This run uses the ASAP7 PDK with modified .lib files. The gates' delay, capacitance and power values were changed, so the results differ from those of the original ASAP7. The other PDK files (.lef, .gds, wire RC) are unchanged.

**src/rtl/spi_pkg.sv**
```systemverilog
// Shared types and constants for the SPI slave register interface.
package spi_pkg;

    typedef enum logic [1:0] {
        IDLE    = 2'd0,
        ADDR    = 2'd1,
        DATA    = 2'd2,
        WAIT_SS = 2'd3
    } state_t;

    localparam int SPI_ADDR_W     = 8;
    localparam int SPI_DATA_W     = 8;
    localparam int SPI_FRAME_BITS = 16;
    localparam int SPI_RW_BIT     = 7;

    // Bits are captured on the rising SCLK edge when CPOL and CPHA agree.
    function automatic logic sample_on_rise(input logic cpol, input logic cpha);
        return (cpol ^ cpha) == 1'b0;
    endfunction

endpackage

```
**src/rtl/spi_sync_edge.sv**
```systemverilog
// Multi-flop synchronizer for one asynchronous input, with single-cycle
// rise/fall pulses derived from the synchronized level.
module spi_sync_edge #(
    parameter int SYNC_STAGES = 2
) (
    input  logic clk,
    input  logic rst,
    input  logic i_d,
    output logic o_level,
    output logic o_rise,
    output logic o_fall
);

    logic [SYNC_STAGES-1:0] r_sync;
    logic                   r_prev;

    always_ff @(posedge clk or posedge rst) begin
        if (rst) begin
            r_sync <= '0;
            r_prev <= 1'b0;
        end else begin
            r_sync <= {r_sync[SYNC_STAGES-2:0], i_d};
            r_prev <= r_sync[SYNC_STAGES-1];
        end
    end

    assign o_level = r_sync[SYNC_STAGES-1];
    assign o_rise  = r_sync[SYNC_STAGES-1] & ~r_prev;
    assign o_fall  = ~r_sync[SYNC_STAGES-1] & r_prev;

endmodule

```
**src/rtl/spi_slave_regif.sv**
```systemverilog
// Oversampling SPI slave: decodes 16-bit address/data frames into single-cycle
// register-file read and write strobes and returns read data on MISO.
module spi_slave_regif
    import spi_pkg::*;
#(
    parameter bit CPOL        = 1'b0,
    parameter bit CPHA        = 1'b0,
    parameter int SYNC_STAGES = 2
) (
    input  logic                  clk,
    input  logic                  rst,
    input  logic                  spi_sclk,
    input  logic                  spi_ss_n,
    input  logic                  spi_mosi,
    output logic                  spi_miso,
    output logic                  spi_miso_oe,
    output logic [6:0]            reg_addr,
    output logic [SPI_DATA_W-1:0] reg_wdata,
    output logic                  reg_wr_en,
    output logic                  reg_rd_en,
    input  logic [SPI_DATA_W-1:0] reg_rdata,
    output logic                  frame_err,
    output logic                  busy
);

    localparam bit SAMPLE_RISE = sample_on_rise(CPOL, CPHA);

    logic w_sclk_rise;
    logic w_sclk_fall;
    logic w_unused_sclk_lvl;
    logic w_ss_rise;
    logic w_ss_fall;
    logic w_unused_ss_lvl;
    logic w_mosi;
    logic w_unused_mosi_rise;
    logic w_unused_mosi_fall;

    spi_sync_edge #(.SYNC_STAGES(SYNC_STAGES)) u_sync_sclk (
        .clk     (clk),
        .rst     (rst),
        .i_d     (spi_sclk),
        .o_level (w_unused_sclk_lvl),
        .o_rise  (w_sclk_rise),
        .o_fall  (w_sclk_fall)
    );

    spi_sync_edge #(.SYNC_STAGES(SYNC_STAGES)) u_sync_ss (
        .clk     (clk),
        .rst     (rst),
        .i_d     (spi_ss_n),
        .o_level (w_unused_ss_lvl),
        .o_rise  (w_ss_rise),
        .o_fall  (w_ss_fall)
    );

    spi_sync_edge #(.SYNC_STAGES(SYNC_STAGES)) u_sync_mosi (
        .clk     (clk),
        .rst     (rst),
        .i_d     (spi_mosi),
        .o_level (w_mosi),
        .o_rise  (w_unused_mosi_rise),
        .o_fall  (w_unused_mosi_fall)
    );

    logic w_sample;
    logic w_shift;

    assign w_sample = SAMPLE_RISE ? w_sclk_rise : w_sclk_fall;
    assign w_shift  = SAMPLE_RISE ? w_sclk_fall : w_sclk_rise;

    state_t                r_state;
    state_t                w_next_state;
    logic [4:0]            r_bit_cnt;
    logic [SPI_DATA_W-2:0] r_rx_sr;
    logic [SPI_DATA_W-1:0] w_rx_next;
    logic [SPI_DATA_W-1:0] r_tx_sr;
    logic [6:0]            r_addr;
    logic [SPI_DATA_W-1:0] r_wdata;
    logic                  r_rw;
    logic                  r_rd_en;
    logic                  r_rd_dly;
    logic                  r_wr_pend;
    logic                  r_wr_en;
    logic                  r_oe;
    logic                  r_skip_shift;
    logic                  r_frame_err;
    logic                  w_in_frame;
    logic                  w_bit_take;
    logic                  w_last_addr_bit;
    logic                  w_last_data_bit;
    logic                  w_abort;
    logic                  w_busy;
    logic                  w_miso;

    // SS rising in the same cycle as a sample edge discards that bit.
    assign w_in_frame      = (r_state == ADDR) || (r_state == DATA);
    assign w_bit_take      = w_in_frame && w_sample && !w_ss_rise;
    assign w_rx_next       = {r_rx_sr, w_mosi};
    assign w_last_addr_bit = w_bit_take && (r_state == ADDR) &&
                             (r_bit_cnt == 5'(SPI_ADDR_W - 1));
    assign w_last_data_bit = w_bit_take && (r_state == DATA) &&
                             (r_bit_cnt == 5'(SPI_FRAME_BITS - 1));
    assign w_abort         = w_in_frame && w_ss_rise;

    always_ff @(posedge clk or posedge rst) begin
        if (rst) begin
            r_state <= IDLE;
        end else begin
            r_state <= w_next_state;
        end
    end

    always_comb begin
        w_next_state = r_state;
        case (r_state)
            IDLE: begin
                if (w_ss_fall) w_next_state = ADDR;
            end
            ADDR: begin
                if (w_ss_rise)            w_next_state = IDLE;
                else if (w_last_addr_bit) w_next_state = DATA;
            end
            DATA: begin
                if (w_ss_rise)            w_next_state = IDLE;
                else if (w_last_data_bit) w_next_state = WAIT_SS;
            end
            WAIT_SS: begin
                if (w_ss_rise) w_next_state = IDLE;
            end
            default: w_next_state = IDLE;
        endcase
    end

    always_comb begin
        w_busy = (r_state != IDLE);
        w_miso = r_oe & r_tx_sr[SPI_DATA_W-1];
    end

    always_ff @(posedge clk or posedge rst) begin
        if (rst) begin
            r_bit_cnt    <= '0;
            r_rx_sr      <= '0;
            r_tx_sr      <= '0;
            r_addr       <= '0;
            r_wdata      <= '0;
            r_rw         <= 1'b0;
            r_rd_en      <= 1'b0;
            r_rd_dly     <= 1'b0;
            r_wr_pend    <= 1'b0;
            r_wr_en      <= 1'b0;
            r_oe         <= 1'b0;
            r_skip_shift <= 1'b0;
            r_frame_err  <= 1'b0;
        end else begin
            r_rd_en     <= 1'b0;
            r_rd_dly    <= r_rd_en;
            r_wr_pend   <= 1'b0;
            r_wr_en     <= r_wr_pend;
            r_frame_err <= w_abort;

            if (r_state == IDLE && w_ss_fall) begin
                r_bit_cnt <= '0;
                r_rx_sr   <= '0;
            end else if (w_bit_take) begin
                r_rx_sr   <= w_rx_next[SPI_DATA_W-2:0];
                r_bit_cnt <= r_bit_cnt + 5'd1;
            end

            if (w_last_addr_bit) begin
                r_addr       <= w_rx_next[6:0];
                r_rw         <= w_rx_next[SPI_RW_BIT];
                r_rd_en      <= w_rx_next[SPI_RW_BIT];
                r_skip_shift <= 1'b1;
            end

            // The write strobe is held back one cycle after the last bit lands.
            if (w_last_data_bit && !r_rw) begin
                r_wdata   <= w_rx_next;
                r_wr_pend <= 1'b1;
            end

            // Read data arrives the cycle after the read strobe; it only
            // reaches MISO if the frame is still alive.
            if (r_rd_dly && r_state == DATA) begin
                r_tx_sr <= reg_rdata;
                r_oe    <= 1'b1;
            end else if (r_state == DATA && w_shift && !w_ss_rise) begin
                if (r_skip_shift) r_skip_shift <= 1'b0;
                else              r_tx_sr      <= {r_tx_sr[SPI_DATA_W-2:0], 1'b0};
            end

            if (w_ss_rise && r_state != IDLE) begin
                r_oe <= 1'b0;
            end
        end
    end

    assign spi_miso    = w_miso;
    assign spi_miso_oe = r_oe;
    assign busy        = w_busy;
    assign reg_addr    = r_addr;
    assign reg_wdata   = r_wdata;
    assign reg_wr_en   = r_wr_en;
    assign reg_rd_en   = r_rd_en;
    assign frame_err   = r_frame_err;

endmodule

```
**config.mk**
```make
export PLATFORM = asap7
export DESIGN_NAME = spi_slave_regif
export DESIGN_NICKNAME = d
export VERILOG_FILES = /design/src/rtl/spi_pkg.sv /design/src/rtl/spi_sync_edge.sv /design/src/rtl/spi_slave_regif.sv
export SDC_FILE = /design/constraint.sdc
export NUM_CORES = 1
export LEC_CHECK = 0
export BUFFER_PORTS_ARGS = -buffer_cell BUFx2_ASAP7_75t_R
export CORE_MARGIN = 1
export CORE_UTILIZATION = 63
export CORNER = WC
export DETAILED_ROUTE_END_ITERATION = 8
export PLACE_DENSITY = 0.82
export SYNTH_ARGS = -nofsm -noshare
export SYNTH_HDL_FRONTEND = slang
export SYNTH_SLANG_ARGS = --single-unit
export TNS_END_PERCENT = 1
export WC_NLDM_LIB_FILES = /design/modified/asap7sc7p5t_AO_RVT_SS_nldm_211120.lib /design/modified/asap7sc7p5t_INVBUF_RVT_SS_nldm_220122.lib /design/modified/asap7sc7p5t_OA_RVT_SS_nldm_211120.lib /design/modified/asap7sc7p5t_SIMPLE_RVT_SS_nldm_211120.lib /design/modified/asap7sc7p5t_SEQ_RVT_SS_nldm_220123.lib
```
**constraint.sdc**
```tcl
# times in ps, capacitances in fF
create_clock -name clk -period 684 [get_ports clk]
set_input_delay 34.2 -clock clk [delete_from_list [all_inputs] [get_ports clk]]
set_output_delay 34.2 -clock clk [all_outputs]
set_load 2 [all_outputs]
```
**asap7_excerpts/config.mk**
```make
# Excerpt of asap7/config.mk
# The design's config.mk overrides what is set with ?=.
export DONT_USE_CELLS          = *x1p*_ASAP7* *xp*_ASAP7*
export DONT_USE_CELLS          += SDF* ICG*
export PLACE_DENSITY ?= 0.60
export MIN_ROUTING_LAYER       ?= M2
export MIN_CLK_ROUTING_LAYER   ?= M4
export MAX_ROUTING_LAYER       ?= M7
```
**asap7_excerpts/tech.lef**
```lef
# Excerpt of asap7/lef/asap7_tech_1x_201209.lef
LAYER M1
  TYPE ROUTING ;
  DIRECTION VERTICAL ;
  PITCH 0.036 ;
  WIDTH 0.018 ;
END M1
LAYER M2
  TYPE ROUTING ;
  DIRECTION HORIZONTAL ;
  WIDTH 0.018 ;
  PITCH 0.045 0.036 ;
END M2
LAYER M3
  TYPE ROUTING ;
  DIRECTION VERTICAL ;
  PITCH 0.036 ;
  WIDTH 0.018 ;
END M3
LAYER M4
  TYPE ROUTING ;
  DIRECTION HORIZONTAL ;
  PITCH 0.048 ;
  WIDTH 0.024 ;
END M4
LAYER M5
  TYPE ROUTING ;
  DIRECTION VERTICAL ;
  PITCH 0.048 ;
  WIDTH 0.024 ;
END M5
LAYER M6
  TYPE ROUTING ;
  DIRECTION HORIZONTAL ;
  PITCH 0.064 ;
  WIDTH 0.032 ;
END M6
LAYER M7
  TYPE ROUTING ;
  DIRECTION VERTICAL ;
  PITCH 0.064 ;
  WIDTH 0.032 ;
  TYPE ROUTING ;
  DIRECTION VERTICAL ;
END M7
# Excerpt of asap7/lef/asap7sc7p5t_28_R_1x_220121a.lef
SITE asap7sc7p5t
  CLASS CORE ;
  SIZE 0.054 BY 0.270 ;
END asap7sc7p5t
```
**asap7_excerpts/setRC.tcl**
```tcl
# Excerpt of asap7/setRC.tcl
# kohm/um and fF/um, for estimates until the routed wires are extracted.
set_layer_rc -layer M2 -resistance 4.62311E-02 -capacitance 1.84542E-01
set_layer_rc -layer M3 -resistance 3.63251E-02 -capacitance 1.53955E-01
set_layer_rc -layer M4 -resistance 2.03083E-02 -capacitance 1.89434E-01
set_layer_rc -layer M5 -resistance 1.93005E-02 -capacitance 1.71593E-01
set_layer_rc -layer M6 -resistance 1.18619E-02 -capacitance 1.76146E-01
set_layer_rc -layer M7 -resistance 1.25311E-02 -capacitance 1.47030E-01
set_wire_rc -signal -resistance 3.23151E-02 -capacitance 1.73323E-01
set_wire_rc -clock -resistance 5.13971E-02 -capacitance 1.44549E-01
```
**asap7_excerpts/modified/cells.lib**
```liberty
/* modified .lib (not the original values) */
/* Excerpt of the modified library that the flow read. Cells: for some kinds of gate, the type with
   the most total area after synthesis of run 1. It also covers part of the worst setup path after
   synthesis of run 1. Some of that path's arcs have their delay table, with only the index points
   near the path's slews and loads. Further tables are examples, with their first few index points
   only. Units and nominal conditions, the same in each file, are given once. Other cells,
   attributes and tables are omitted. */
/* /design/modified/asap7sc7p5t_AO_RVT_SS_nldm_211120.lib (modified) */
library (asap7sc7p5t_AO_RVT_SS_nldm_211120) {
  delay_model : table_lookup;
  capacitive_load_unit (1,ff);
  leakage_power_unit : "1pW";
  time_unit : "1ps";
  voltage_unit : "1V";
  nom_voltage : 0.63;
  lu_table_template (delay_template_7x7_x1) {
    variable_1 : input_net_transition;
    variable_2 : total_output_net_capacitance;
  }
  cell (AOI21x1_ASAP7_75t_R) {
    area : 0.11664;
    leakage_power () {
      value : 1808.77;
    }
    pin (Y) {
      direction : output;
      function : "(!A1 * !B) + (!A2 * !B)";
      max_capacitance : 23.04;
      timing () {
        related_pin : "A2";
        timing_sense : negative_unate;
        timing_type : combinational;
        cell_rise (delay_template_7x7_x1) {
          index_1 ("10, 20, 40");
          index_2 ("0.36, 0.72");
          values ( \
            "15.8545, 18.5298", \
            "18.7234, 21.4572", \
            "22.7559, 26.04" \
          );
        }
      }
    }
    pin (A1) {
      direction : input;
      capacitance : 0.967683;
    }
    pin (A2) {
      direction : input;
      capacitance : 0.832231;
    }
    pin (B) {
      direction : input;
      capacitance : 1.00237;
    }
  }
}
/* /design/modified/asap7sc7p5t_INVBUF_RVT_SS_nldm_220122.lib (modified) */
library (asap7sc7p5t_INVBUF_RVT_SS_nldm_211120) {
  lu_table_template (delay_template_7x7_x1) {
    variable_1 : input_net_transition;
    variable_2 : total_output_net_capacitance;
  }
  power_lut_template (power_template_7x7_x1) {
    variable_1 : input_transition_time;
    variable_2 : total_output_net_capacitance;
  }
  cell (BUFx2_ASAP7_75t_R) {
    area : 0.0729;
    leakage_power () {
      value : 1414.43;
    }
    pin (Y) {
      direction : output;
      function : "A";
      max_capacitance : 92.16;
    }
    pin (A) {
      direction : input;
      capacitance : 0.541955;
    }
  }
  cell (BUFx6f_ASAP7_75t_R) {
    area : 0.1458;
    pin (Y) {
      direction : output;
      function : "A";
      max_capacitance : 184.32;
      timing () {
        related_pin : "A";
        timing_sense : positive_unate;
        timing_type : combinational;
        cell_fall (delay_template_7x7_x1) {
          index_1 ("20, 40, 80");
          index_2 ("5.76, 11.52");
          values ( \
            "25.754, 30.2705", \
            "31.277, 35.7698", \
            "39.5874, 44.3483" \
          );
        }
      }
    }
    pin (A) {
      direction : input;
      capacitance : 1.19759;
    }
  }
  cell (INVx1_ASAP7_75t_R) {
    area : 0.04374;
    leakage_power () {
      value : 869.804;
    }
    pin (Y) {
      direction : output;
      function : "!A";
      max_capacitance : 46.08;
      internal_power () {
        related_pin : "A";
        rise_power (power_template_7x7_x1) {
          index_1 ("5, 10");
          index_2 ("0.72, 1.44, 2.88");
          values ( \
            "0.186963, 0.189849, 0.191901", \
            "0.181618, 0.185732, 0.188151" \
          );
        }
      }
    }
    pin (A) {
      direction : input;
      capacitance : 0.538252;
    }
  }
  cell (INVx2_ASAP7_75t_R) {
    area : 0.05832;
    pin (Y) {
      direction : output;
      function : "!A";
      max_capacitance : 92.16;
      timing () {
        related_pin : "A";
        timing_sense : negative_unate;
        timing_type : combinational;
        cell_rise (delay_template_7x7_x1) {
          index_1 ("80, 160");
          index_2 ("1.44, 2.88, 5.76, 11.52");
          values ( \
            "26.7515, 36.9418, 52.0494, 74.1323", \
            "35.017, 48.8861, 69.9119, 101.026" \
          );
        }
      }
    }
    pin (A) {
      direction : input;
      capacitance : 1.0317;
    }
  }
}
/* /design/modified/asap7sc7p5t_OA_RVT_SS_nldm_211120.lib (modified) */
library (asap7sc7p5t_OA_RVT_SS_nldm_211120) {
  lu_table_template (delay_template_7x7_x1) {
    variable_1 : input_net_transition;
    variable_2 : total_output_net_capacitance;
  }
  power_lut_template (power_template_7x7_x1) {
    variable_1 : input_transition_time;
    variable_2 : total_output_net_capacitance;
  }
  cell (OA21x2_ASAP7_75t_R) {
    area : 0.10206;
    leakage_power () {
      value : 2894.99;
    }
    pin (Y) {
      direction : output;
      function : "(A1 * B) + (A2 * B)";
      max_capacitance : 92.16;
      timing () {
        related_pin : "A1";
        timing_sense : positive_unate;
        timing_type : combinational;
        cell_rise (delay_template_7x7_x1) {
          index_1 ("5, 10, 20");
          index_2 ("1.44, 2.88, 5.76");
          values ( \
            "22.648, 26.9996, 34.595", \
            "23.7963, 28.154, 35.7518", \
            "26.3855, 30.7224, 38.326" \
          );
        }
      }
      internal_power () {
        related_pin : "B";
        when : "(!A1 * A2)";
        rise_power (power_template_7x7_x1) {
          index_1 ("5, 10");
          index_2 ("1.44, 2.88, 5.76");
          values ( \
            "0.256036, 0.267284, 0.277763", \
            "0.252454, 0.263305, 0.273965" \
          );
        }
      }
    }
    pin (A1) {
      direction : input;
      capacitance : 0.600216;
    }
    pin (A2) {
      direction : input;
      capacitance : 0.635221;
    }
    pin (B) {
      direction : input;
      capacitance : 0.621981;
    }
  }
}
/* /design/modified/asap7sc7p5t_SIMPLE_RVT_SS_nldm_211120.lib (modified) */
library (asap7sc7p5t_SIMPLE_RVT_SS_nldm_211120) {
  lu_table_template (delay_template_7x7_x1) {
    variable_1 : input_net_transition;
    variable_2 : total_output_net_capacitance;
  }
  cell (AND4x1_ASAP7_75t_R) {
    area : 0.10206;
    leakage_power () {
      value : 1009.88;
    }
    pin (Y) {
      direction : output;
      function : "(A * B * C * D)";
      max_capacitance : 46.08;
    }
    pin (A) {
      direction : input;
      capacitance : 0.508816;
    }
    pin (B) {
      direction : input;
      capacitance : 0.470066;
    }
    pin (C) {
      direction : input;
      capacitance : 0.466724;
    }
    pin (D) {
      direction : input;
      capacitance : 0.484363;
    }
  }
  cell (AND5x2_ASAP7_75t_R) {
    area : 0.2916;
    pin (Y) {
      direction : output;
      function : "(A * B * C * D * E)";
      max_capacitance : 368.64;
      timing () {
        related_pin : "D";
        timing_sense : positive_unate;
        timing_type : combinational;
        cell_rise (delay_template_7x7_x1) {
          index_1 ("40, 80");
          index_2 ("5.76, 11.52");
          values ( \
            "78.933, 99.0079", \
            "85.7562, 105.845" \
          );
        }
      }
    }
    pin (A) {
      direction : input;
      capacitance : 0.856349;
    }
    pin (B) {
      direction : input;
      capacitance : 0.814295;
    }
    pin (C) {
      direction : input;
      capacitance : 0.83933;
    }
    pin (D) {
      direction : input;
      capacitance : 0.811426;
    }
    pin (E) {
      direction : input;
      capacitance : 0.798624;
    }
  }
  cell (NAND3x2_ASAP7_75t_R) {
    area : 0.2916;
    leakage_power () {
      value : 3282.4;
    }
    pin (Y) {
      direction : output;
      function : "(!A) + (!B) + (!C)";
      max_capacitance : 92.16;
      timing () {
        related_pin : "C";
        timing_sense : negative_unate;
        timing_type : combinational;
        cell_fall (delay_template_7x7_x1) {
          index_1 ("20, 40, 80");
          index_2 ("1.44, 2.88, 5.76");
          values ( \
            "18.1645, 21.6497, 28.4387", \
            "21.7919, 25.7211, 33.0031", \
            "26.6256, 31.2819, 39.6423" \
          );
        }
      }
    }
    pin (A) {
      direction : input;
      capacitance : 2.63995;
    }
    pin (B) {
      direction : input;
      capacitance : 2.57792;
    }
    pin (C) {
      direction : input;
      capacitance : 2.36071;
    }
  }
  cell (NOR3x2_ASAP7_75t_R) {
    area : 0.2916;
    leakage_power () {
      value : 2839.29;
    }
    pin (Y) {
      direction : output;
      function : "(!A * !B * !C)";
      max_capacitance : 92.16;
      timing () {
        related_pin : "A";
        timing_sense : negative_unate;
        timing_type : combinational;
        cell_rise (delay_template_7x7_x1) {
          index_1 ("5, 10, 20");
          index_2 ("1.44, 2.88, 5.76");
          values ( \
            "15.4301, 20.6963, 30.9406", \
            "16.5824, 21.9295, 32.1784", \
            "19.5338, 24.7699, 35.1728" \
          );
        }
      }
    }
    pin (A) {
      direction : input;
      capacitance : 2.3282;
    }
    pin (B) {
      direction : input;
      capacitance : 2.26621;
    }
    pin (C) {
      direction : input;
      capacitance : 2.0834;
    }
  }
  cell (OR4x1_ASAP7_75t_R) {
    area : 0.10206;
    leakage_power () {
      value : 1053.61;
    }
    pin (Y) {
      direction : output;
      function : "(A) + (B) + (C) + (D)";
      max_capacitance : 46.08;
      timing () {
        related_pin : "A";
        timing_sense : positive_unate;
        timing_type : combinational;
        cell_rise (delay_template_7x7_x1) {
          index_1 ("5, 10");
          index_2 ("0.72, 1.44");
          values ( \
            "14.8866, 18.6549", \
            "16.3337, 20.1028" \
          );
        }
      }
    }
    pin (A) {
      direction : input;
      capacitance : 0.498589;
    }
    pin (B) {
      direction : input;
      capacitance : 0.458892;
    }
    pin (C) {
      direction : input;
      capacitance : 0.455268;
    }
    pin (D) {
      direction : input;
      capacitance : 0.472451;
    }
  }
  cell (TIEHIx1_ASAP7_75t_R) {
    area : 0.04374;
    leakage_power () {
      value : 1.00438;
    }
    pin (H) {
      direction : output;
      function : "1";
    }
  }
  cell (XNOR2x1_ASAP7_75t_R) {
    area : 0.17496;
    leakage_power () {
      value : 4486.9;
    }
    pin (Y) {
      direction : output;
      function : "(A * B) + (!A * !B)";
      max_capacitance : 46.08;
      timing () {
        related_pin : "A";
        timing_sense : positive_unate;
        timing_type : combinational;
        when : "B";
        cell_rise (delay_template_7x7_x1) {
          index_1 ("5, 10");
          index_2 ("0.72, 1.44");
          values ( \
            "23.0322, 25.8074", \
            "24.203, 26.9138" \
          );
        }
      }
    }
    pin (A) {
      direction : input;
      capacitance : 1.22593;
    }
    pin (B) {
      direction : input;
      capacitance : 1.23369;
    }
  }
}
/* /design/modified/asap7sc7p5t_SEQ_RVT_SS_nldm_220123.lib (modified) */
library (asap7sc7p5t_SEQ_RVT_SS_nldm_220123) {
  lu_table_template (delay_template_7x7) {
    variable_1 : input_net_transition;
    variable_2 : total_output_net_capacitance;
  }
  power_lut_template (passive_power_template_7x1) {
    variable_1 : input_transition_time;
  }
  cell (DFFASRHQNx1_ASAP7_75t_R) {
    area : 0.37908;
    leakage_power () {
      value : 5606.15;
    }
    pin (QN) {
      direction : output;
      function : "IQN";
      max_capacitance : 46.08;
      timing () {
        related_pin : "CLK";
        timing_sense : non_unate;
        timing_type : rising_edge;
        cell_fall (delay_template_7x7) {
          index_1 ("5, 10, 20");
          index_2 ("2.88, 5.76");
          values ( \
            "111.167, 133.155", \
            "113.153, 135.126", \
            "117.093, 139.076" \
          );
        }
      }
    }
    pin (CLK) {
      direction : input;
      capacitance : 0.460021;
      internal_power () {
        when : "(!D * !RESETN * !SETN * !QN)";
        rise_power (passive_power_template_7x1) {
          index_1 ("5, 10");
          values ( \
            "0.341751, 0.339221" \
          );
        }
      }
    }
    pin (D) {
      direction : input;
      capacitance : 0.55948;
    }
    pin (RESETN) {
      direction : input;
      capacitance : 0.746267;
    }
    pin (SETN) {
      direction : input;
      capacitance : 1.08799;
    }
    ff (IQN,IQNN) {
      clear : "!SETN";
      clocked_on : "CLK";
      next_state : "!D";
      preset : "!RESETN";
    }
  }
}
```
The following results are with the modified .lib, not the original.
* The excerpt's cells in the synthesized netlist of run 1
Cells by type:
- DFFASRHQNx1 | number 53, total area 20.091 µm²
- OA21x2 | number 22, total area 2.245 µm²
- INVx1 | number 49, total area 2.143 µm²
- AOI21x1 | number 18, total area 2.100 µm²
- AND4x1 | number 17, total area 1.735 µm²
- OR4x1 | number 10, total area 1.021 µm²
- AND5x2 | number 2, total area 0.583 µm²
- NAND3x2 | number 2, total area 0.583 µm²
- NOR3x2 | number 2, total area 0.583 µm²
- BUFx2 | number 7, total area 0.510 µm²
- BUFx6f | number 2, total area 0.292 µm²
- XNOR2x1 | number 1, total area 0.175 µm²
- INVx2 | number 2, total area 0.117 µm²
- TIEHIx1 | number 1, total area 0.044 µm²
- other types (18) | number 49, total area 6.488 µm²
- all cells | number 237, total area 38.710 µm²

* Worst setup path after synthesis of run 1, arc by arc
Ideal clock, no wire load.
Launch: path type reg-to-reg, launch clock arrival 0.0 ps
Arcs:
- DFFASRHQNx1 | timing arc CLK to QN, edges rise to fall, slew at the input 0.0 ps, fanout 6, load capacitance 4.61 fF, arc delay 122.4 ps
- INVx2 | timing arc A to Y, edges fall to rise, slew at the input 81.6 ps, fanout 9, load capacitance 4.44 fF, arc delay 45.4 ps
- AND5x2 | timing arc D to Y, edges rise to rise, slew at the input 55.0 ps, fanout 9, load capacitance 6.24 fF, arc delay 83.1 ps
- NAND3x2 | timing arc C to Y, edges rise to fall, slew at the input 57.5 ps, fanout 3, load capacitance 2.71 fF, arc delay 27.7 ps
- BUFx6f | timing arc A to Y, edges fall to fall, slew at the input 33.6 ps, fanout 10, load capacitance 8.89 fF, arc delay 32.0 ps
- AOI21x1 | timing arc A2 to Y, edges fall to rise, slew at the input 18.0 ps, fanout 1, load capacitance 0.56 fF, arc delay 19.7 ps
End of the path: arrival time 330.2 ps, required time 643.0 ps, slack 312.8 ps

The following results are with the modified .lib, not the original.
==> impl_results.md, run 1 <==
* Critical path required time at 728 ps
* Count of cells resized by post-cts repair at 0
* Max cap viols at 0
* Hold Vio Cnt, Final at 0
* Share of layout cells above drive strength 1 at 31.4%
* Endpoints failing setup at 0
* Latest clock arrival within the worst-skew pair at 72 ps
* Setup slack after placement at 159 ps
* Seq cells post-synth at 53
* Post-Route Skew at 9.01 ps
* Outcome: complete, no violations
* Placed Cells at 367
* F_max at 1840 MHz
* Dominant synthesized flop cell: DFFASRHQNx1_ASAP7_75t_R
* Sequential-to-total area share from yosys stat at 51.9%
* Clock-pin transition on the worst setup and hold timing paths at 64 ps
* Non-filler cells in the finished layout at 387
* Number of top-level pins at 34
* RSZ-0062 raised after global routing: no
* Non-Filler Cell Area, Final at 46.1 um2
* Transition time at the pin with the least slew margin at 265 ps
* Placed wire-length estimate after detailed placement at 449 um
* Fraction of registers with async set or reset after synthesis at 100%
* Routed vias/inst at 6.32
* Effective utilization at floorplan at 65.8%
* Number of levels in the clock H-tree at 2
* Buffer levels on the longest clock path at 2
* GRT Util Overall at 8.27%
* Clock net sink count at 53
* Clock root buffer master: BUFx2_ASAP7_75t_R
* Arrival time reported for the critical path endpoint at 587 ps
* Crit path capture type: flip-flop
* Core box area at 58.8 um2
* Number of warnings reported in the yosys synthesis log at 1
* Path depth of the worst reg2reg path at 4
* Class of the most critical setup path: flip-flop to flip-flop
* Final critical path time including I/O delays and setup at 542 ps
* # diodes at 0
* Via count at 2,446
* Worst path setup slack after routing at 142 ps
* Crit share post-route at 79.3%
* Via count of the first global-routing pass at 2,332
* Number of fill cells at 298
* R2R Path Start: r_state[1]
* Mean area per synthesized cell at 0.163 um2
* Max-slew violations at 0
* Die height at 9.84 um
* Peak supply drop at 1310 uV
* Area of placed instances at 44.1 um2
* Cells after synthesis at 237
* # rows at 28
* Most frequent cells in the layout: DFFASRHQNx1_ASAP7_75t_R (53), TIEHIx1_ASAP7_75t_R (53), BUFx2_ASAP7_75t_R (51), INVx1_ASAP7_75t_R (48), OA21x2_ASAP7_75t_R (22)
* Setup TNS Final at 0 ps
* Die outline width at 9.84 um
* End of the worst register-to-register path: r_state[0]
* Final Routed Wirelength at 628 um
* TritonCTS clock tree: done
* Router iterations before antenna repair at 4
* Final-stage net count at 343
* Port-buffer cells at 33
* Unique masters post-synth at 32
* Num CTS Buffers at 5
* Number of nets still failing antenna checks after routing at 0
* Number of DRC markers after the initial detailed-route iteration at 47
* Routed length per instance at 1.62 um
* Power per cell area at 3430 mW/mm2
* GRT Residual Overflow at 0
* Die ar. at 96.8 um2
* Post-synth design cell area at 38.7 um2
* Area grow syn2layout at 19.1%
* Number of design rule violations left after detail routing at 0
* Min-Delay Path Class: input pin to asynchronous set/reset pin
* Final weighted congestion in routability-driven placement at 0.544
* Crit path max fanout at 21
* Startpoint Class: flip-flop
* Maximum number of pins on one net before global-route repair at 54
* First-pass GRT wire length at 1040 um
* Reg-to-reg slack, setup at 142 ps
* Max-Slew Margin vs Limit at 17.3%
* Leakage power total at 496 nW
==> final cells by class <==
cell class / instances / area [um2] / area share [%]
tie: 53 / 2.32 / 5.03
sequential: 53 / 20.1 / 43.6
clock buffer: 8 / 1.15 / 2.50
tap: 56 / 1.63 / 3.54
multi-input combinational: 119 / 15.2 / 32.9
timing repair buffer: 46 / 3.35 / 7.28
inverter: 52 / 2.36 / 5.12
==> logic make-up (layout without fill, tap and decap cells) <==
logic type | count (synthesis) | in the layout | synth area share, %
AO/OA/AOI/OAI | 65 | 65 | 22.4
buffers and inverters | 64 | 106 | 8.78
flip-flops | 53 | 53 | 51.9
AND/OR/NAND/NOR | 53 | 53 | 16.4
other | 1 | 53 | 0.113
XOR/XNOR | 1 | 1 | 0.452
==> power by group <==
group          internal (mW)  leakage [nW]  total [mW]  switching, mW
clock network         0.0303          16.3      0.0550         0.0247
registers             0.0785           146      0.0826        0.00391
logic                 0.0105           333      0.0206        0.00975
==> flip-flops by register name (all words and copies together), names as in the netlist <==
register            cells
reg_wr_en               1
u_sync_sclk.r_prev      1
reg_wdata               8
r_bit_cnt               5
r_state                 2
r_skip_shift            1
u_sync_mosi.r_sync      2
u_sync_sclk.r_sync      2
reg_addr                7
r_rd_dly                1
u_sync_ss.r_prev        1
reg_rd_en               1
u_sync_ss.r_sync        2
r_wr_pend               1
r_rw                    1
r_tx_sr                 8
spi_miso_oe             1
frame_err               1
r_rx_sr                 7
==> cells in the mapped netlist, types with 3 or more instances <==
master	n	share of area [%]
AND3x1_ASAP7_75t_R	6	1.4
AND4x1_ASAP7_75t_R	17	4.5
AO211x2_ASAP7_75t_R	7	4.2
AO22x1_ASAP7_75t_R	6	2.0
AO31x2_ASAP7_75t_R	4	2.4
AOI21x1_ASAP7_75t_R	18	5.4
BUFx2_ASAP7_75t_R	7	1.3
BUFx3_ASAP7_75t_R	3	0.68
DFFASRHQNx1_ASAP7_75t_R	53	52
INVx1_ASAP7_75t_R	49	5.5
NAND2x1_ASAP7_75t_R	3	0.68
NOR2x1_ASAP7_75t_R	4	0.90
OA21x2_ASAP7_75t_R	22	5.8
OR3x1_ASAP7_75t_R	3	0.68
OR4x1_ASAP7_75t_R	10	2.6
==> per-stage QoR <==
step	power [mW]	utilization, %	hold WS (ps)
finish	0.158	78.4	3.84
global route	0.161	78.4	0.286
CTS	0.158	78.3	2.49
detailed placement	0.104	75.0	34.9
global placement	0.104	75.0	34.9
floorplan	0.101	-	14.0
==> metal layers <==
metal  GRT usage [%]  vias up  wire [um]
M4              2.41       22         57
M1                 -      935          -
M6                 0        0          0
M5              2.25        0         16
M7                 0        -          0
M3              17.1      142        322
M2              18.7     1347        232
==> worst max-delay path by stage <==
| stage | startpoint | to | cells after the start |
|---|---|---|---|
| after floorplan | r_state[0] | reg_addr[0] | 5 |
| after CTS | r_state[1] | r_state[0] | 4 |
| final | r_state[1] | r_state[0] | 4 |
| after global placement | r_state[1] | r_state[0] | 4 |
| after detailed placement | r_state[1] | r_state[0] | 4 |
| after global routing | r_state[1] | r_state[0] | 4 |
==> worst max-delay path: stages (launching register included) <==
cell                     delay (ps)
DFFASRHQNx1_ASAP7_75t_R         188
XNOR2x1_ASAP7_75t_R              66
NOR3x2_ASAP7_75t_R               88
NAND3x2_ASAP7_75t_R             100
AND4x2_ASAP7_75t_R               70
==> timing repair <==
action / in CTS / in global routing
hold buffers: 11 / 1
setup buffers: 0 / 0
endpoints found under the hold margin: 4 / 1
Note: power is estimated with default switching activity, not from simulation.
==> run 2: changes to the inputs <==
CORE_UTILIZATION = 53   (was 63)
PLACE_DENSITY = 0.74   (was 0.82)
clock period = 474 ps   (was 684 ps; I/O delays follow)
The following results are with the modified .lib, not the original.
==> run 2 against run 1 <==
Compared with the run above: critical path depth is the same; global-route usage down 0.80 points; utilization decreased by 13 points; worst setup slack got worse by 94 ps; clock-buffer cell count decreased by 1; sequential share of layout area is 0.60 points lower; sequential power is 44% higher; register-to-register slack worse by 94 ps; critical path type unchanged; largest power group unchanged.
==> impl_results.md, run 2 (synthesis gave the netlist of run 1 again) <==
* Outcome: complete, no violations
* Final weighted congestion in routability-driven placement at 0.526
* Number of post-CTS setup repair buffers at 0
* Post-route M2 wirelength at 251 um
* Buffer levels on the longest clock path at 2
* Peak supply drop at 1860 uV
* Routed length per instance at 1.58 um
* Number of DRC markers after the initial detailed-route iteration at 28
* Top layer used by detailed routing: M5
* Crit share post-route at 90.1%
* RSZ-0062 raised after global routing: no
* Overall power consumption at 0.215 mW
* # rows at 31
* Num CTS Buffers at 5
* Hold Vio Cnt, Final at 0
* Startpoint Class: flip-flop
* Non-filler cells in the finished layout at 403
* Number of design rule violations left after detail routing at 0
* Die outline width at 10.5 um
* # diodes at 0
* Max cap viols at 0
* F_max at 2340 MHz
* Via count at 2,484
* Max-Slew Margin vs Limit at 31.8%
* Clock net sink count at 53
* Core box area at 71.0 um2
* Final critical path time including I/O delays and setup at 427 ps
* Routed length on M4 at 54 um
* Switching share of power at 25.2%
* Final-stage net count at 353
* TritonCTS clock tree: done
* Most frequent cells in the layout: BUFx2_ASAP7_75t_R (61), DFFASRHQNx1_ASAP7_75t_R (53), TIEHIx1_ASAP7_75t_R (53), INVx1_ASAP7_75t_R (48), OA21x2_ASAP7_75t_R (22)
* GRT Util Overall at 7.48%
* Placed Cells at 380
* Hold Slack at 0.907 ps
* GRT Residual Overflow at 0
* Die height at 10.5 um
* Most common cell after layout, fill and taps aside: BUFx2_ASAP7_75t_R
* Quantity of hold-fixing buffers added after cts at 15
* Share of layout cells above drive strength 1 at 33.4%
* Crit path max fanout at 12
* Area grow syn2layout at 20.7%
* Final Routed Wirelength at 637 um
* Gate power share at 14.6%
* Crit path capture type: flip-flop
* Critical path required time at 522 ps
* Final Core Density at 65.9%
* Path depth of the worst reg2reg path at 4
* Number of nets still failing antenna checks after routing at 0
* Leakage power total at 500 nW
* Setup TNS Final at 0 ps
* Clock-pin transition on the worst setup and hold timing paths at 62 ps
* Number of top-level pins at 34
* Number of levels in the clock H-tree at 2
* Worst path setup slack after routing at 47.1 ps
* Endpoints failing setup at 0
* Router iterations before antenna repair at 2
* Internal power summed over all cells at 0.160 mW
* Via count of the first global-routing pass at 2,336
* Total M3 wirelength after detailed routing at 313 um
* Transition time at the pin with the least slew margin at 218 ps
* First-pass GRT wire length at 1090 um
* Min-Delay Path Class: input pin to asynchronous set/reset pin
* Sequential share of power at 55.3%
* Count of cells resized by post-cts repair at 0
* Port-buffer cells at 33
* Post-Route Skew at 7.66 ps
* Placed wire-length estimate after detailed placement at 472 um
* Latest clock arrival within the worst-skew pair at 70 ps
* Arrival time reported for the critical path endpoint at 475 ps
* Part of the total power dissipated in the clock network at 30.1%
* Maximum number of pins on one net before global-route repair at 44
* Total net switching power at 0.0542 mW
* Class of the most critical setup path: flip-flop to flip-flop
* Die ar. at 111 um2
* Area of placed instances at 44.7 um2
* Routed vias/inst at 6.16
* Non-Filler Cell Area, Final at 46.7 um2
* Effective utilization at floorplan at 54.6%
* Setup slack after placement at 50.6 ps
* Max-slew violations at 0
* Power per cell area at 4600 mW/mm2
* Clock root buffer master: BUFx2_ASAP7_75t_R
-- run 2: changes by cell type in the layout (fill, tap and decap cells not counted), sizes merged --
cell / previous run / this run
BUF: 54 / 63
INV: 52 / 53
-- run 2: worst paths after layout --
kind / start / endpoint / slack, ps
setup / recovery: r_bit_cnt[0] / r_state[0] / 47
hold reg to reg: u_sync_sclk.r_sync[0] / u_sync_sclk.r_sync[1] / 71
min in group clk: reg_rdata[0] / r_tx_sr[0] / 11
hold / removal: rst / reg_wdata[5] / 0.9
setup reg to reg: r_bit_cnt[0] / r_state[0] / 47
max in group asynchronous: rst / reg_addr[2] / 343
-- run 2: worst max-delay path, cell delays in order, from the launching register on --
cell and delay, ps:
DFFASRHQNx1_ASAP7_75t_R 139, NOR3x2_ASAP7_75t_R 48, AND5x2_ASAP7_75t_R 71, NAND3x2_ASAP7_75t_R 75
AND4x2_ASAP7_75t_R 68
-- run 2: final cells by class --
cell class / instances / area (um2)
Multi-Input combinational cell: 119 / 15.2
Timing Repair Buffer: 56 / 4.08
Tap cell: 62 / 1.81
Fill cell: 356 / 24.2
Sequential cell: 53 / 20.1
Inverter: 52 / 2.36
Clock inverter: 1 / 0.0875
Clock buffer: 7 / 0.802
Tie cell: 53 / 2.32
-- run 2: power groups by stage --
stage	Combinational [mW]	Clock, mW	Sequential, mW
CTS	0.0312	0.0658	0.119
global route	0.0329	0.0685	0.119
floorplan	0.0246	0	0.122
detailed placement	0.0292	0	0.122
finish	0.0314	0.0648	0.119
global placement	0.0289	0	0.122
-- run 2: routing by layer --
metal	vias up	global-route usage, %
M1	954	-
M2	1376	17.9
M3	131	14.7
M4	23	2.04
M5	0	2.01
M6	0	0
M7	-	0
==> run 3: changes to the inputs <==
MAX_ROUTING_LAYER = M5   (was not set)
The following results are with the modified .lib, not the original.
==> run 3 against run 2 <==
Compared with the run above: clock power is 22% lower; register-to-register slack is essentially flat; die area is the same; sequential cell count did not move; clock-buffer cell count is 2 lower; non-clock buffer count is the same; global-route usage is 2.5 points higher; combinational power hardly changed; via count rose by 0.28%; final area shrank 0.59%; sequential share of layout area is 0.26 points higher; highest routed layer unchanged.
==> impl_results.md, run 3 (synthesis gave the netlist of run 1 again) <==
* Area of combinational cells with multiple inputs at 15.2 um2
* Endpoints failing setup at 0
* Die outline width at 10.5 um
* Worst path max stage delay at 142 ps
* Routed length per instance at 1.62 um
* Post-route M2 wirelength at 257 um
* Crit path capture type: flip-flop
* Area grow syn2layout at 20.0%
* Outcome: complete, no violations
* Final weighted congestion in routability-driven placement at 0.544
* Gate power share at 15.6%
* Total area of sequential cells at 20.1 um2
* Clock root buffer master: BUFx2_ASAP7_75t_R
* First-pass GRT wire length at 1110 um
* Top layer used by detailed routing: M5
* Most frequent cells in the layout: BUFx2_ASAP7_75t_R (61), DFFASRHQNx1_ASAP7_75t_R (53), TIEHIx1_ASAP7_75t_R (53), INVx1_ASAP7_75t_R (49), OA21x2_ASAP7_75t_R (22)
* GRT Residual Overflow at 0
* Power per cell area at 4330 mW/mm2
* Min-Delay Path Class: input pin to asynchronous set/reset pin
* Number of fill cells at 400
* Die height at 10.5 um
* Cell family with most CP delay: simple AND/OR/NAND/NOR gates
* GRT Util Overall at 9.96%
* Max-Slew Margin vs Limit at 30.9%
* R2R Path Start: r_bit_cnt[0]
* Maximum number of pins on one net before global-route repair at 44
* # diodes at 0
* Final Routed Wirelength at 652 um
* Placed wire-length estimate after detailed placement at 476 um
* Critical path required time at 524 ps
* Post-Route Skew at 8.93 ps
* TritonCTS clock tree: done
* Final-stage net count at 353
* Max cap viols at 0
* F_max at 2340 MHz
* Part of the total power dissipated in the clock network at 25.2%
* Crit path max fanout at 12
* Leakage power total at 497 nW
* Number of levels in the clock H-tree at 2
* Routed length on M4 at 41 um
* Hold Vio Cnt, Final at 0
* Number of DRC markers after the initial detailed-route iteration at 30
* # rows at 31
* Router iterations before antenna repair at 3
* Internal power summed over all cells at 0.146 mW
* Buffer levels on the longest clock path at 2
* Peak supply drop at 1170 uV
* Max-slew violations at 0
* Clock net sink count at 53
* Die ar. at 111 um2
* Num CTS Buffers at 5
* Number of design rule violations left after detail routing at 0
* Via count of the first global-routing pass at 2,352
* CP max stage cell: DFFASRHQNx1_ASAP7_75t_R
* Startpoint Class: flip-flop
* Class of the most critical setup path: flip-flop to flip-flop
* Clock-pin transition on the worst setup and hold timing paths at 63 ps
* Transition time at the pin with the least slew margin at 221 ps
* Arrival time reported for the critical path endpoint at 479 ps
* Routed vias/inst at 6.18
* Port-buffer cells at 33
* Path depth of the worst reg2reg path at 4
* Switching share of power at 27.4%
* Effective utilization at floorplan at 54.6%
* Latest clock arrival within the worst-skew pair at 72 ps
* Number of nets still failing antenna checks after routing at 0
* Crit share post-route at 90.3%
* Final critical path time including I/O delays and setup at 428 ps
* Via count at 2,491
* Sequential share of power at 59.1%
* End of the worst register-to-register path: r_state[0]
* Number of top-level pins at 34
* Crit path buffers/inverters at 0
* Core box area at 71.0 um2
* Total M3 wirelength after detailed routing at 334 um
* Cell breakdown of the critical path: NOR3x2 > AND5x2 > NAND3x2 > AND4x2
* Share of layout cells above drive strength 1 at 33.1%
* Final Core Density at 65.5%
* Most common cell after layout, fill and taps aside: BUFx2_ASAP7_75t_R
* Reg-to-reg slack, setup at 46 ps
* RSZ-0062 raised after global routing: no
* Total net switching power at 0.0550 mW
* Number of post-CTS setup repair buffers at 0
* Setup TNS Final at 0 ps
run 3: per-layer routing:
layer	GRT usage, %	vias up
M4	2.12	26
M1	-	955
M6	-	0
M5	2.05	0
M3	15.8	115
M7	-	-
M2	17.3	1395
run 3: area by class of cell:
| type | instances | area share, % |
|---|---|---|
| Sequential cell | 53 | 43.3 |
| Clock inverter | 3 | 0.534 |
| Clock buffer | 5 | 0.785 |
| Multi-Input combinational cell | 119 | 32.7 |
| Tap cell | 62 | 3.89 |
| Timing Repair Buffer | 56 | 8.79 |
| Inverter | 52 | 5.08 |
| Tie cell | 53 | 4.99 |
run 3: worst max path at each step:
stage,start,endpoint,slack [ps],depth (start not counted)
after floorplan,r_state[0],reg_addr[0],103,5
after global placement,r_bit_cnt[0],r_state[0],60,4
after detailed placement,r_bit_cnt[0],r_state[0],49,4
after CTS,r_bit_cnt[0],r_state[0],47,4
after global routing,r_bit_cnt[0],r_state[0],33,4
final,r_bit_cnt[0],r_state[0],46,4
run 3: tightest hold or removal path, cell delays in order:
cell	delay [ps]
BUFx2_ASAP7_75t_R	19
BUFx2_ASAP7_75t_R	22
INVx3_ASAP7_75t_R	74
run 3: timing repair:
action                                 4_1_cts  5_1_grt
hold buffers                                15        0
gates resized for setup                      0        0
endpoints found under the hold margin       46        0
run 3: power by group through the flow:
stage	Clock, mW	Combinational, mW	Sequential [mW]
final	0.0508	0.0315	0.119
after global routing	0.0547	0.0330	0.119
after CTS	0.0512	0.0314	0.119
after detailed placement	0	0.0293	0.122
after global placement	0	0.0289	0.122
after floorplan	0	0.0246	0.122
run 3: stage by stage:
stage	instances	hold WS, ps	power, mW	cell area [um2]	worst slack (ps)
global placement	380	24.3	0.151	44.7	59.7
global route	403	4.31	0.207	46.5	32.8
CTS	403	7.52	0.201	46.5	47.0
detailed placement	380	24.4	0.152	44.7	49.0
floorplan	289	3.52	0.146	41.0	103
finish	403	2.67	0.201	46.5	45.8
